## config.mk

```make
export PLATFORM = ihp-sg13g2
export DESIGN_NAME = pdm_microphone_interface
export DESIGN_NICKNAME = d
export VERILOG_FILES = /design/src/rtl/pdm_pkg.sv /design/src/rtl/pdm_clock_generator.sv /design/src/rtl/pdm_microphone_interface.sv
export SDC_FILE = /design/constraint.sdc
export NUM_CORES = 1
export LEC_CHECK = 0
export BUFFER_PORTS_ARGS = -buffer_cell sg13g2_buf_2
export CAP_MARGIN = 10
export CORE_MARGIN = 22
export CORE_UTILIZATION = 50
export DETAILED_ROUTE_END_ITERATION = 6
export PLACE_DENSITY = 0.71
export SETUP_SLACK_MARGIN = 0.02
export SKIP_LAST_GASP = 1
export SYNTH_ARGS = -nofsm -noshare
export SYNTH_HDL_FRONTEND = slang
export SYNTH_SLANG_ARGS = --single-unit
```

## constraint.sdc

```tcl
create_clock -name clk_i -period 3 [get_ports clk_i]
set_input_delay 0.15 -clock clk_i [delete_from_list [all_inputs] [get_ports clk_i]]
set_output_delay 0.15 -clock clk_i [all_outputs]
set_load 0.02 [all_outputs]
```

## src/rtl/pdm_pkg.sv

```systemverilog
// Shared types and constants for the PDM microphone front end.
package pdm_pkg;

    // Microphone channel: selects which pdm_clk_o edge a sample is taken on.
    typedef enum logic {
        LEFT  = 1'b0,
        RIGHT = 1'b1
    } pdm_channel_t;

    // States of the microphone bit-clock generator.
    typedef enum logic [1:0] {
        IDLE = 2'd0,
        LOW  = 2'd1,
        HIGH = 2'd2
    } pdm_clk_state_t;

    // Smallest usable half period in clk_i cycles; smaller divisors are raised to this.
    localparam int PDM_MIN_DIVISOR = 2;

endpackage

```

## src/rtl/pdm_clock_generator.sv

```systemverilog
// PDM bit-clock generator: half-period counter, divisor latch and clock FSM.
//
// state | meaning
// ------+--------------------------------------------------------------
// IDLE  | clock stopped low, counter held at 0
// LOW   | low half period; disable returns to IDLE on the next cycle
// HIGH  | high half period; always runs to completion before leaving
//
// rise_o / fall_o pulse in the cycle after the terminal count of LOW / HIGH.
// pdm_clk_o is the state registered once more, so it toggles one cycle after
// the strobe; the top registers the strobe once, which lines valid_o up with
// the pdm_clk_o edge.
module pdm_clock_generator
    import pdm_pkg::*;
#(
    parameter int DIVISOR_WIDTH = 8
) (
    input  logic                     clk_i,
    input  logic                     rst_n_i,
    input  logic                     enable_i,
    input  logic [DIVISOR_WIDTH-1:0] divisor_i,
    output logic                     pdm_clk_o,
    output logic                     rise_o,
    output logic                     fall_o
);

    localparam logic [1:0] ST_IDLE = IDLE;
    localparam logic [1:0] ST_LOW  = LOW;
    localparam logic [1:0] ST_HIGH = HIGH;

    localparam logic [DIVISOR_WIDTH-1:0] MIN_DIV = DIVISOR_WIDTH'(PDM_MIN_DIVISOR);
    localparam logic [DIVISOR_WIDTH-1:0] ONE     = DIVISOR_WIDTH'(1);

    logic [1:0]               state_q;
    logic [DIVISOR_WIDTH-1:0] cnt_q;
    logic [DIVISOR_WIDTH-1:0] div_q;
    logic [DIVISOR_WIDTH-1:0] div_clamped;
    logic                     tc;

    assign div_clamped = (divisor_i < MIN_DIV) ? MIN_DIV : divisor_i;
    // div_q is never below 2, so div_q - 1 cannot underflow.
    assign tc          = (cnt_q == (div_q - ONE));

    // Clock state machine, half-period counter, divisor re-latch and edge strobes.
    always_ff @(posedge clk_i or negedge rst_n_i) begin
        if (!rst_n_i) begin
            state_q   <= ST_IDLE;
            cnt_q     <= '0;
            div_q     <= MIN_DIV;
            pdm_clk_o <= 1'b0;
            rise_o    <= 1'b0;
            fall_o    <= 1'b0;
        end else begin
            rise_o    <= 1'b0;
            fall_o    <= 1'b0;
            pdm_clk_o <= (state_q == ST_HIGH);
            case (state_q)
                ST_LOW: begin
                    if (!enable_i) begin
                        state_q <= ST_IDLE;
                        cnt_q   <= '0;
                    end else if (tc) begin
                        state_q <= ST_HIGH;
                        cnt_q   <= '0;
                        div_q   <= div_clamped;
                        rise_o  <= 1'b1;
                    end else begin
                        cnt_q <= cnt_q + ONE;
                    end
                end
                ST_HIGH: begin
                    if (tc) begin
                        state_q <= enable_i ? ST_LOW : ST_IDLE;
                        cnt_q   <= '0;
                        div_q   <= div_clamped;
                        fall_o  <= 1'b1;
                    end else begin
                        cnt_q <= cnt_q + ONE;
                    end
                end
                default: begin
                    cnt_q <= '0;
                    if (enable_i) begin
                        state_q <= ST_LOW;
                        div_q   <= div_clamped;
                    end else begin
                        state_q <= ST_IDLE;
                    end
                end
            endcase
        end
    end

endmodule

```

## src/rtl/pdm_microphone_interface.sv

```systemverilog
// PDM microphone front end: bit-clock generation, data synchronizer and
// edge-selected capture with a one-cycle valid strobe.
// Optional feature macro: PDM_STEREO_EN (capture on both edges, adds channel_o).
module pdm_microphone_interface
    import pdm_pkg::*;
#(
    parameter int DIVISOR_WIDTH = 8,
    parameter int SYNC_STAGES   = 2
) (
    input  logic                     clk_i,
    input  logic                     rst_n_i,
    input  logic                     enable_i,
    input  logic [DIVISOR_WIDTH-1:0] divisor_i,
    input  logic                     channel_i,
    input  logic                     pdm_data_i,
    output logic                     pdm_clk_o,
    output logic                     pdm_o,
    output logic                     valid_o
`ifdef PDM_STEREO_EN
    ,
    output logic                     channel_o
`endif
);

    logic [SYNC_STAGES-1:0] sync_q;
    logic                   rise;
    logic                   fall;
    logic                   capture;

    pdm_clock_generator #(
        .DIVISOR_WIDTH(DIVISOR_WIDTH)
    ) u_clk_gen (
        .clk_i    (clk_i),
        .rst_n_i  (rst_n_i),
        .enable_i (enable_i),
        .divisor_i(divisor_i),
        .pdm_clk_o(pdm_clk_o),
        .rise_o   (rise),
        .fall_o   (fall)
    );

    // Metastability synchronizer for the asynchronous microphone data line.
    always_ff @(posedge clk_i or negedge rst_n_i) begin
        if (!rst_n_i) begin
            sync_q <= '0;
        end else begin
            sync_q <= {sync_q[SYNC_STAGES-2:0], pdm_data_i};
        end
    end

`ifdef PDM_STEREO_EN
    logic unused_channel_i;
    assign unused_channel_i = channel_i;
    assign capture          = rise | fall;

    // Tag each stereo sample with the edge it was taken on.
    always_ff @(posedge clk_i or negedge rst_n_i) begin
        if (!rst_n_i) begin
            channel_o <= 1'b0;
        end else if (capture) begin
            channel_o <= fall;
        end
    end
`else
    assign capture = (channel_i == RIGHT) ? fall : rise;
`endif

    // Capture register: pdm_o holds its value between strobes.
    always_ff @(posedge clk_i or negedge rst_n_i) begin
        if (!rst_n_i) begin
            pdm_o   <= 1'b0;
            valid_o <= 1'b0;
        end else begin
            valid_o <= capture;
            if (capture) begin
                pdm_o <= sync_q[SYNC_STAGES-1];
            end
        end
    end

endmodule
```

== Word level (Yosys, flattened, before mapping) ==
Index checks and enable logic that the tools add are counted.
W data, S select, Z words.

* Shifts and indexed selects: 0
* Add/subtract/negate cells: 2
* Reductions and logical operators: 3
* Bitwise operators: 0
* Equality and inequality tests: 6
* Mux-type cells: 18
* Multipliers: 0
* Div/mod/pow operators: 0
* $lt $le $gt $ge: 1

{| class="wikitable"
|+ Operator list
! operator !! number
|-
| $mux W8 || 6
|-
| $pmux W8 S2 || 2
|-
| $add A8 B1 Y8 const B || 1
|-
| $eq A8 B8 Y1 || 1
|-
| $lt A8 B2 Y1 const B || 1
|-
| $sub A8 B1 Y8 const B || 1
|-
| $mux W1 || 6
|-
| $mux W2 || 3
|-
| $pmux W2 S2 || 1
|-
| $reduce_and A2 Y1 || 2
|-
| $ne A3 B2 Y1 const B || 1
|-
| $eq A2 B1 Y1 const B || 1
|-
| $eq A2 B2 Y1 const B || 1
|-
| $ne A2 B1 Y1 const B || 1
|-
| $ne A2 B2 Y1 const B || 1
|-
| $reduce_bool A2 Y1 || 1
|}

* Bits in latches: 0
* Output and inout bits: 3
* Bits in writable memories: 0
* Register bits: 25
* Memories: 0
* Word-level logic and storage cells: 39
* Bits in read-only memories: 0
* Input bits: 13

== Depth between registers and ports, before layout ==
Gate-level depths: netlist (run 1).

* Depth in word-level cells: 5
* Mapped depth: 8

== By module ==
From an unflattened synthesis (run 1), not the netlist that was laid out.

* Cell total of the unflattened synthesis: 132
* Area total of the unflattened synthesis: 2362.2 um2

{| class="wikitable"
|+ By module, submodules not included
! module !! cells each !! area each (um2) !! sequential area each (um2) !! instances
|-
| pdm_clock_generator || 126 || 2130.0 || 1028.8 || 1
|-
| pdm_microphone_interface || 6 || 232.2 || 196.0 || 1
|}

== Worst setup path before layout (run 1) ==
OpenSTA, ideal clock, no wires.

* Path type: register to register
* Start point: register u_clk_gen.div_q[0]
* End point: register u_clk_gen.div_q[6]
* Path buffers: 2
* Path slack: 1.796 ns
* Setup time: 0.131 ns
* Data arrival time: 1.073 ns
* Cell stages (with the launch flop): 9
* Clock period less this slack: 1.204 ns
* Cells stage by stage: dfrbpq_1 > nand2b_2 > nor3_2 > a22oi_1 > a221oi_1 > buf_4 > buf_8 > nand2b_1 > nand4_1

* Word-level cells in the longest chain between the ends: 5

{| class="wikitable"
|+ Ends and longest elaborated chain
! what !! line !! source
|-
| start, declared || pdm_clock_generator.sv:36 || <nowiki>logic [DIVISOR_WIDTH-1:0] div_q;</nowiki>
|-
| start signal, assigned || pdm_clock_generator.sv:65 || <nowiki>div_q <= div_clamped;</nowiki>
|-
| start signal, assigned || pdm_clock_generator.sv:75 || <nowiki>div_q <= div_clamped;</nowiki>
|-
| start signal, assigned || pdm_clock_generator.sv:85 || <nowiki>div_q <= div_clamped;</nowiki>
|-
| $sub A8 B1 Y8 (*) || pdm_clock_generator.sv:42 || <nowiki>assign tc = (cnt_q == (div_q - ONE));</nowiki>
|-
| $eq A8 B8 Y1 (*) || pdm_clock_generator.sv:42 ||
|-
| $mux W8 (*) || n/a ||
|-
| $mux W8 || n/a ||
|-
| $pmux W8 S2 (*) || n/a ||
|}

Every way passes the cells marked *; elsewhere a longest branch is shown, timed or not. The select of a mux whose other input is x is not followed.
A chain may end at the register's enable or synchronous reset.

== Worst setup path after layout (run 1) ==
Same ends and word-level chain as after synthesis.

==> key figures, run 1 <==
Final layout
  – Antenna Cells: 0
  – Layout net count: 214
  – Layout area overhead: 7.02%
  – Share of layout cells above drive strength 1: 12.4%
  – Final Non-Filler Cells: 202

Routing
  – Wire per inst: 22.6 um
  – Drt pass-1 iters: 4
  – Post-route ant nets: 0
  – Vias per cell: 6.70
  – Detailed-route via count: 1354
  – First DRT Iteration DRCs: 103
  – DRC errors left: 0
  – Routed Wire Length: 4.57 mm

Worst setup path
  – Worst setup SP type: flip-flop
  – Flop2flop setup slack: 1.31 ns
  – CP Max Fanout: 8
  – WP data arrival: 1.76 ns
  – Setup CP Type: flip-flop to flip-flop
  – Data required, critical path: 3.07 ns
  – Setup crit end kind: flip-flop

Place
  – RePlAce Congestion: 0.516
  – # placed instances: 194
  – I/O Buffers: 15
  – DP HPWL: 3.59 mm

Synthesis
  – Cell Area, Synth: 2740 um^2
  – #FFs+latches synth: 25
  – Largest family of logic cells by synthesized area: simple AND/OR/NAND/NOR gates
  – Seq/Total Area, Yosys: 44.7%
  – Post-Syn Nets: 189
  – Area contributors post-synth: dfrbpq_1 (45%), nand3_1 (4.3%), nor2b_1 (4.3%)
  – Syn avg cell area: 15.6 um^2
  – Post-synth top cells: dfrbpq_1 (25), nor2_1 (16), nand2_1 (15)
  – Post-synthesis xor/xnor area fraction: 4.77%
  – Synthesized instance count: 176
  – Synth area leader: dfrbpq_1
  – Synth cell types: 30
  – Primary FF master, synth: dfrbpq_1
  – Yosys Warn Count: 1
  – Simple-gate share of the synthesized area: 34.5%
  – Share of the synthesized area in the top cell type: 44.7%
  – Most common cell in the netlist: dfrbpq_1
  – Multiplexer share of the synthesized area: 1.99%
  – Post-synthesis compound-gate area fraction: 9.20%

STA
  – Max Freq: 0.592 GHz
  – Setup-failing EPs final: 0
  – Final Cycle Share: 56.3%
  – RSZ-0062 raised after global routing: false
  – Setup_tns: 0 ns
  – Tmin final: 1.69 ns
  – Worst Max-Slew Pin Slew: 0.363 ns
  – Slew margin rel.: 85.5%
  – Max-fanout violation count: 0
  – Clk_skew: 0.00394 ns
  – Pins Over Slew Limit: 0
  – Final hold vios: 0

GRT
  – First-pass GRT wire length: 7.82 mm
  – Vias in the first global route: 1344
  – Maximum number of pins on one net before global-route repair: 9
  – Tot GR Track Use: 4.91%
  – GRT Residual Overflow: 0
  – Initial antenna violation count: 0

Status
  – Status: complete, no violations

Power and ir drop
  – Power Density: 197 nW/um^2
  – Worst-case vdd ir drop: 1390 uV
  – Leakage: 164 nW

Floorplanning
  – Core Rows: 19
  – Well Taps: 0
  – Ports: 16
  – Die H: 118 um
  – Die Width: 118 um
  – Die Footprint: 13900 um^2
  – Starting Density: 51.6%
  – Core Box Area: 5310 um^2

Clock network
  – Clock Pin Slew Worst Setup and Hold Paths: 0.05 ns
  – Clk sinks: 25
  – Clock Path Buffers: 2
  – Total CTS buffers: 5
  – CTS Hold Bufs: 0
  – Post-CTS resize count: 0
  – Post-CTS Setup Bufs: 0
  – CTS tree: built
  – Worst skew pair latency: 0.19 ns
  – H-tree depth: 2
  – Clock Tree Root: buf_4

Worst hold path
  – Hold/Removal Path Class: primary input to flip-flop

Job
  – Max_cap viols: 0
[state kept, by name (all words and copies together) (netlist names), 2 cells and up]
name / flops
u_clk_gen.div_q: 8
u_clk_gen.cnt_q: 8
sync_q: 2
u_clk_gen.state_q: 2
[metrics by stage]
step | instance area [um^2] | setup WS (ns) | utilization (%) | hold slack (ns) | total power, mW
after floorplan | 2740 | 1.80 | - | 0.182 | 0.434
after global routing | 2930 | 1.21 | 55.2 | 0.0297 | 0.596
final | 2930 | 1.31 | 55.2 | 0.0475 | 0.576
after global placement | 2840 | 1.42 | 53.5 | 0.185 | 0.446
after detailed placement | 2840 | 1.36 | 53.5 | 0.186 | 0.447
after CTS | 2930 | 1.33 | 55.2 | 0.0411 | 0.582
[cell families (layout without fill, tap and decap cells)]
kind of cell           after synthesis  in the layout
AO/OA/AOI/OAI                       23             23
XOR/XNOR                             9              9
buffers and inverters               12             38
flip-flops                          25             25
multiplexers                         3              3
AND/OR/NAND/NOR                    104            104
[routing by layer]
layer / routed length, um / GRT usage [%] / vias to the layer above
Metal2: 2370 / 13.2 / 608
Metal4: 228 / 0 / 2
Metal5: 6 / 0 / -
Metal1: - / - / 681
Metal3: 1960 / 7.18 / 63
[cell usage in the layout, fill, tap and decap left out, types with 6 or more instances in the layout]
| master | n |
|---|---|
| a21oi_1 | 6 |
| a22oi_1 | 8 |
| dfrbpq_1 | 25 |
| nand2_1 | 15 |
| nand4_1 | 8 |
| nor2_1 | 16 |
| nor2b_1 | 13 |
| nand3_1 | 13 |
| nand2b_1 | 12 |
| and2_1 | 9 |
| inv_1 | 9 |
| buf_2 | 15 |
| buf_1 | 9 |
[worst paths after layout]
path,start,end,cells after the start
worst min-delay path,pdm_data_i,sync_q[0]$_DFF_PN0_,1
worst min register to register,sync_q[0]$_DFF_PN0_,sync_q[1]$_DFF_PN0_,0
min in group asynchronous,rst_n_i,u_clk_gen.div_q[1]$_DFFE_PN1P_,1
worst max-delay path,u_clk_gen.div_q[0]$_DFFE_PN0P_,u_clk_gen.div_q[6]$_DFFE_PN0P_,8
max in group asynchronous,rst_n_i,u_clk_gen.cnt_q[0]$_DFF_PN0_,2
worst max register to register,u_clk_gen.div_q[0]$_DFFE_PN0P_,u_clk_gen.div_q[6]$_DFFE_PN0P_,8
[final cells by class]
| class | count | area [um^2] |
|---|---|---|
| sequential | 25 | 1220 |
| multi-input combinational | 139 | 1380 |
| clock inverter | 3 | 16.3 |
| clock buffer | 5 | 72.6 |
| timing repair buffer | 24 | 201 |
| fill | 292 | 2380 |
| inverter | 6 | 32.7 |
[power breakdown]
group | switching, mW | internal (mW) | total, mW
Clock | 0.0698 | 0.0646 | 0.134
Sequential | 0.000146 | 0.425 | 0.425
Combinational | 0.00926 | 0.00709 | 0.0164
[worst max-delay path, cell delays in order, from the launching register on]
cell and delay (ns):
dfrbpq_1 0.24, nand2b_2 0.17, nor3_2 0.12, a22oi_1 0.10, a221oi_1 0.35, buf_1 0.22
buf_1 0.18, nand2b_1 0.11, nand4_1 0.08
(Power assumes the default switching activity.)
==> run 2: changes to the inputs <==
--- a/config.mk
+++ b/config.mk
@@ -10,7 +10,7 @@
 export CORE_MARGIN = 22
 export CORE_UTILIZATION = 50
 export DETAILED_ROUTE_END_ITERATION = 6
-export PLACE_DENSITY = 0.71
+export PLACE_DENSITY = 0.73
 export SETUP_SLACK_MARGIN = 0.02
 export SKIP_LAST_GASP = 1
 export SYNTH_ARGS = -nofsm -noshare
==> constraint.sdc (replaced) <==
create_clock -name clk_i -period 1.45 [get_ports clk_i]
set_input_delay 0.0725 -clock clk_i [delete_from_list [all_inputs] [get_ports clk_i]]
set_output_delay 0.0725 -clock clk_i [all_outputs]
set_load 0.02 [all_outputs]
==> key figures, run 2 (synthesized netlist as in run 1, its figures left out) <==
GRT
  – Initial antenna violation count: 0
  – Maximum number of pins on one net before global-route repair: 9
  – First-pass GRT wire length: 7.98 mm
  – Vias in the first global route: 1332
  – Tot GR Track Use: 5.06%
  – GRT Residual Overflow: 0

Worst hold path
  – Hold_sp: enable_i
  – Hold Path Depth: 2
  – Hold/Removal Path Class: primary input to flip-flop

Worst setup path
  – Setup crit end kind: flip-flop
  – CP cell instances: nand2b_2 > or4_1 > a21oi_1 > or2_1 > buf_1 > nand3_1 > nand4_1
  – Data required, critical path: 1.53 ns
  – R2R depth: 7
  – R2R Path Start: u_clk_gen.div_q[0]$_DFFE_PN0P_
  – Critical Path Start: u_clk_gen.div_q[0]$_DFFE_PN0P_
  – Setup CP Type: flip-flop to flip-flop
  – Slowest cell on crit path: dfrbpq_2
  – Worst setup SP type: flip-flop
  – CP max stage delay: 0.22 ns
  – WP data arrival: 1.43 ns
  – CP Max Fanout: 8

STA
  – Setup-failing EPs final: 0
  – Final Cycle Share: 93.4%
  – Pins Over Slew Limit: 0
  – Clk_skew: 0.00383 ns
  – Worst hold slack: 0.0614 ns
  – Max-fanout violation count: 0
  – Slew margin rel.: 90.3%
  – Tmin final: 1.35 ns
  – Final hold vios: 0
  – Max Freq: 0.738 GHz
  – Setup ws final: 0.0955 ns
  – Setup_tns: 0 ns
  – Worst Max-Slew Pin Slew: 0.244 ns
  – RSZ-0062 raised after global routing: true

Final layout
  – Layout area overhead: 11.0%
  – Commonest non-fill, non-tap cell in the layout: dfrbpq_1
  – Antenna Cells: 0
  – Share of layout cells above drive strength 1: 16.6%
  – Largest regs: u_clk_gen.cnt_q x8, u_clk_gen.div_q x8
  – Layout net count: 223
  – Most frequent cells in the layout: dfrbpq_1 (21), buf_2 (18), nor2_1 (16)
  – Fillers: 301
  – Design area: 3040 um^2
  – Final core occ: 57.2%

Power and ir drop
  – Switching power: 172 uW
  – Net Sw Frac: 14.3%
  – Int Power: 1.03 mW
  – Seq pwr share: 73.2%
  – Clock power frac: 23.9%
  – Worst-case vdd ir drop: 2110 uV
  – Power Density: 396 nW/um^2
  – Leakage: 156 nW
  – Comb pwr share: 2.9%

Routing
  – Wire per inst: 23.6 um
  – Drt pass-1 iters: 4
  – First DRT Iteration DRCs: 120
  – Metal2 wire length: 2.68 mm
  – Detailed-route via count: 1374
  – DRC errors left: 0
  – Metal3 WL: 2.04 mm
  – Post-route ant nets: 0
  – Metal4 routed WL: 261 um
  – Top Metal Used: Metal4
  – Vias per cell: 6.51
  – Routed Wire Length: 4.99 mm

Clock network
  – Worst skew pair latency: 0.19 ns
  – Total CTS buffers: 5
  – Clock Tree Root: buf_4
  – H-tree depth: 2
  – Clock Path Buffers: 2
  – CTS tree: built
  – Clock Pin Slew Worst Setup and Hold Paths: 0.05 ns
  – Clk sinks: 25

Place
  – Worst slack at placement: 0.0722 ns
  – RePlAce Congestion: 0.508
  – DP HPWL: 3.73 mm
  – I/O Buffers: 15
  – Dpl cell area: 2870 um^2

Floorplanning
  – Ports: 16
  – Die Footprint: 13900 um^2
  – Well Taps: 0
  – Die H: 118 um
  – Core Box Area: 5310 um^2
  – Die Width: 118 um
  – Starting Density: 51.6%
  – Core Rows: 19

Status
  – Status: complete, no violations

Job
  – Max_cap viols: 0
==> run 2: power groups by stage <==
stage / Clock (mW) / Sequential [mW] / Combinational (mW)
2_1_floorplan: 0 / 0.891 / 0.00774
3_3_place_gp: 0 / 0.891 / 0.0315
3_5_place_dp: 0 / 0.891 / 0.0325
4_1_cts: 0.297 / 0.879 / 0.0342
5_1_grt: 0.321 / 0.879 / 0.0377
6_report: 0.288 / 0.880 / 0.0343
==> run 2: path summary, 6_finish.rpt <==
path	endpoint	slack [ns]
min reg2reg	sync_q[1]$_DFF_PN0_	0.21
max reg2reg	u_clk_gen.div_q[5]$_DFFE_PN0P_	0.1
max in group asynchronous	valid_o$_DFF_PN0_	0.93
min	u_clk_gen.state_q[0]$_DFFE_PN0P_	0.06
min in group asynchronous	u_clk_gen.div_q[1]$_DFFE_PN1P_	0.11
max	u_clk_gen.div_q[5]$_DFFE_PN0P_	0.1
==> run 2: per-stage QoR <==
| stage | total power, mW | cells |
|---|---|---|
| after floorplan | 0.899 | 176 |
| after global placement | 0.922 | 197 |
| after detailed placement | 0.923 | 197 |
| after CTS | 1.21 | 206 |
| after global routing | 1.24 | 211 |
| final | 1.20 | 211 |
==> run 2: cell type report <==
type                    count  area, um^2  share of cell area, %
multi-input cells         139        1390                   45.7
flip-flops and latches     25        1230                   40.5
repair buffers             33         296                   9.73
clock buffers               5        72.6                   2.39
inverters                   6        32.7                   1.07
clock inverters             3        16.3                  0.537
==> run 2: timing repair <==
item | CTS | global route
gates resized for setup | 0 | 8
setup buffers | 0 | 5
setup endpoints to repair | 0 | 16
endpoints found under the hold margin | 1 | 0
hold buffers | 1 | 0
==> run 2: worst max-delay path, delay by kind of cell (launching register included) <==
kind / cells / cell delay [ns]
AO/OA/AOI/OAI: 1 / 0.12
buffers and inverters: 1 / 0.19
AND/OR/NAND/NOR: 5 / 0.70
flip-flops: 1 / 0.22
==> run 2: layer usage <==
layer	track usage, %	up-vias
Metal5	0	-
Metal4	0.552	0
Metal3	7.64	43
Metal2	12.8	633
Metal1	-	698
==> run 3: changes to the inputs <==
--- a/config.mk
+++ b/config.mk
@@ -10,7 +10,7 @@
 export CORE_MARGIN = 22
 export CORE_UTILIZATION = 50
 export DETAILED_ROUTE_END_ITERATION = 6
-export PLACE_DENSITY = 0.73
+export PLACE_DENSITY_LB_ADDON = 0.3
 export SETUP_SLACK_MARGIN = 0.02
 export SKIP_LAST_GASP = 1
 export SYNTH_ARGS = -nofsm -noshare
==> key figures, run 3 (synthesized netlist as in run 1, its figures left out) <==
GRT
  – First-pass GRT wire length: 7.48 mm
  – Vias in the first global route: 1254
  – Tot GR Track Use: 4.84%
  – Initial antenna violation count: 0
  – GRT Residual Overflow: 0
  – Maximum number of pins on one net before global-route repair: 9

STA
  – Max Freq: 0.746 GHz
  – Final Cycle Share: 92.4%
  – Worst hold slack: 0.0530 ns
  – Setup-failing EPs final: 0
  – Pins Over Slew Limit: 0
  – Max-fanout violation count: 0
  – Setup_tns: 0 ns
  – Clk_skew: 0.00227 ns
  – Final hold vios: 0
  – RSZ-0062 raised after global routing: true
  – Slew margin rel.: 86.0%
  – Tmin final: 1.34 ns
  – Worst Max-Slew Pin Slew: 0.352 ns

Worst hold path
  – Hold_sp: enable_i
  – Hold Path Depth: 2
  – WHS Endpoint: u_clk_gen.state_q[0]$_DFFE_PN0P_
  – Hold/Removal Path Class: primary input to flip-flop

Worst setup path
  – Buf+Inv Stages, Crit Path: 2
  – Slowest cell on crit path: dfrbpq_1
  – Worst path top cell family by delay: simple AND/OR/NAND/NOR gates
  – FF-to-FF End: u_clk_gen.div_q[4]$_DFFE_PN0P_
  – Setup crit end kind: flip-flop
  – Flop2flop setup slack: 0.11 ns
  – Worst setup SP type: flip-flop
  – WP data arrival: 1.41 ns
  – R2R depth: 8
  – CP cell instances: or2_2 > nor3_2 > a22oi_1 > a221oi_1 > buf_2 > buf_2 > nand2b_1 > nand4_1
  – Most used cell, CP: buf_2
  – Setup CP Type: flip-flop to flip-flop
  – R2R Path Start: u_clk_gen.div_q[2]$_DFFE_PN0P_
  – Critical Path Start: u_clk_gen.div_q[2]$_DFFE_PN0P_
  – CP max stage delay: 0.24 ns
  – Data required, critical path: 1.52 ns
  – CP Max Fanout: 8

Routing
  – First DRT Iteration DRCs: 111
  – Metal2 wire length: 2.54 mm
  – Wire per inst: 22.2 um
  – Metal3 WL: 1.80 mm
  – Metal4 routed WL: 252 um
  – Drt pass-1 iters: 4
  – Vias per cell: 6.36
  – Detailed-route via count: 1317
  – DRC errors left: 0
  – Routed Wire Length: 4.60 mm
  – Post-route ant nets: 0

Final layout
  – Final Non-Filler Cells: 207
  – Design area: 2990 um^2
  – Share of layout cells above drive strength 1: 15.0%
  – Most frequent cells in the layout: dfrbpq_1 (24), buf_2 (19), nor2_1 (16)
  – Commonest non-fill, non-tap cell in the layout: dfrbpq_1
  – Largest regs: u_clk_gen.cnt_q x8, u_clk_gen.div_q x8
  – Fillers: 291
  – Antenna Cells: 0
  – Layout net count: 219
  – Multi-input logic area: 1390 um^2
  – Layout area overhead: 9.15%
  – Sequential Area: 1230 um^2

Floorplanning
  – Die Footprint: 13900 um^2
  – Starting Density: 51.6%
  – Core Box Area: 5310 um^2
  – Core Rows: 19
  – Ports: 16
  – Well Taps: 0
  – Die H: 118 um
  – Die Width: 118 um

Place
  – DP HPWL: 3.58 mm
  – I/O Buffers: 15
  – RePlAce Congestion: 0.508
  – Dpl cell area: 2870 um^2
  – # placed instances: 198

Status
  – Status: complete, no violations

Clock network
  – H-tree depth: 2
  – Worst skew pair latency: 0.20 ns
  – Clock Tree Root: buf_4
  – Clock Path Buffers: 2
  – Total CTS buffers: 5
  – Clock Pin Slew Worst Setup and Hold Paths: 0.05 ns
  – CTS tree: built
  – Clk sinks: 25

Power and ir drop
  – Comb pwr share: 2.8%
  – Worst-case vdd ir drop: 5930 uV
  – Clock power frac: 23.7%
  – Net Sw Frac: 14.0%
  – Power Density: 401 nW/um^2
  – Seq pwr share: 73.5%
  – Switching power: 168 uW
  – Int Power: 1.03 mW
  – Leakage: 160 nW

Job
  – Max_cap viols: 0
==> run 3: cell types whose count changed in the layout (fill, tap and decap cells not counted), sizes merged <==
cell  before  now
buf       37   33
==> run 3: worst max path at each step <==
stage	end	slack, ns	depth (start not counted)
final	u_clk_gen.div_q[4]$_DFFE_PN0P_	0.11	8
after global routing	u_clk_gen.cnt_q[6]$_DFF_PN0_	0.02	7
after CTS	u_clk_gen.div_q[7]$_DFFE_PN0P_	0.03	8
after detailed placement	u_clk_gen.div_q[7]$_DFFE_PN0P_	0.05	8
after global placement	u_clk_gen.div_q[7]$_DFFE_PN0P_	0.11	8
after floorplan	u_clk_gen.div_q[6]$_DFFE_PN0P_	0.25	8
==> run 3: metrics by stage <==
| step | util [%] | setup WS [ns] | power, mW |
|---|---|---|---|
| global placement | 54.1 | 0.114 | 0.922 |
| finish | 56.3 | 0.110 | 1.20 |
| CTS | 56.1 | 0.0280 | 1.21 |
| global route | 56.3 | 0.0161 | 1.23 |
| floorplan | - | 0.246 | 0.899 |
| detailed placement | 54.1 | 0.0474 | 0.923 |
==> run 3: layout make-up <==
cell class                      instances  share of cell area, %
Timing Repair Buffer                   29                   8.50
Inverter                                6                   1.09
Clock inverter                          3                  0.546
Multi-Input combinational cell        139                   46.4
Clock buffer                            5                   2.43
Sequential cell                        25                   41.0
==> run 3: power groups by stage <==
stage | registers, mW | logic (mW) | clock network, mW
6_report | 0.880 | 0.0339 | 0.284
4_1_cts | 0.879 | 0.0344 | 0.293
5_1_grt | 0.878 | 0.0379 | 0.317
3_5_place_dp | 0.891 | 0.0325 | 0
3_3_place_gp | 0.891 | 0.0313 | 0
2_1_floorplan | 0.891 | 0.00774 | 0
==> run 3: worst register-to-register path, delay by kind of cell (launching register included) <==
| kind | cells | stage delay (ns) |
|---|---|---|
| compound gates | 2 | 0.26 |
| buf+inv | 2 | 0.27 |
| flops | 1 | 0.24 |
| simple gates | 4 | 0.45 |
==> run 3: per-layer routing <==
metal | up-vias | global-route usage [%] | share of wire [%]
Metal5 | - | 0 | 0
Metal1 | 693 | - | -
Metal3 | 57 | 6.74 | 39
Metal4 | 0 | 0.138 | 5.5
Metal2 | 567 | 13.3 | 55
==> run 3: what timing repair did <==
item                                   4_1_cts  5_1_grt
resized for setup                            0        5
setup buffers                                0        0
hold buffers                                 1        0
endpoints found under the hold margin        1        0
setup endpoints to repair                    0       16
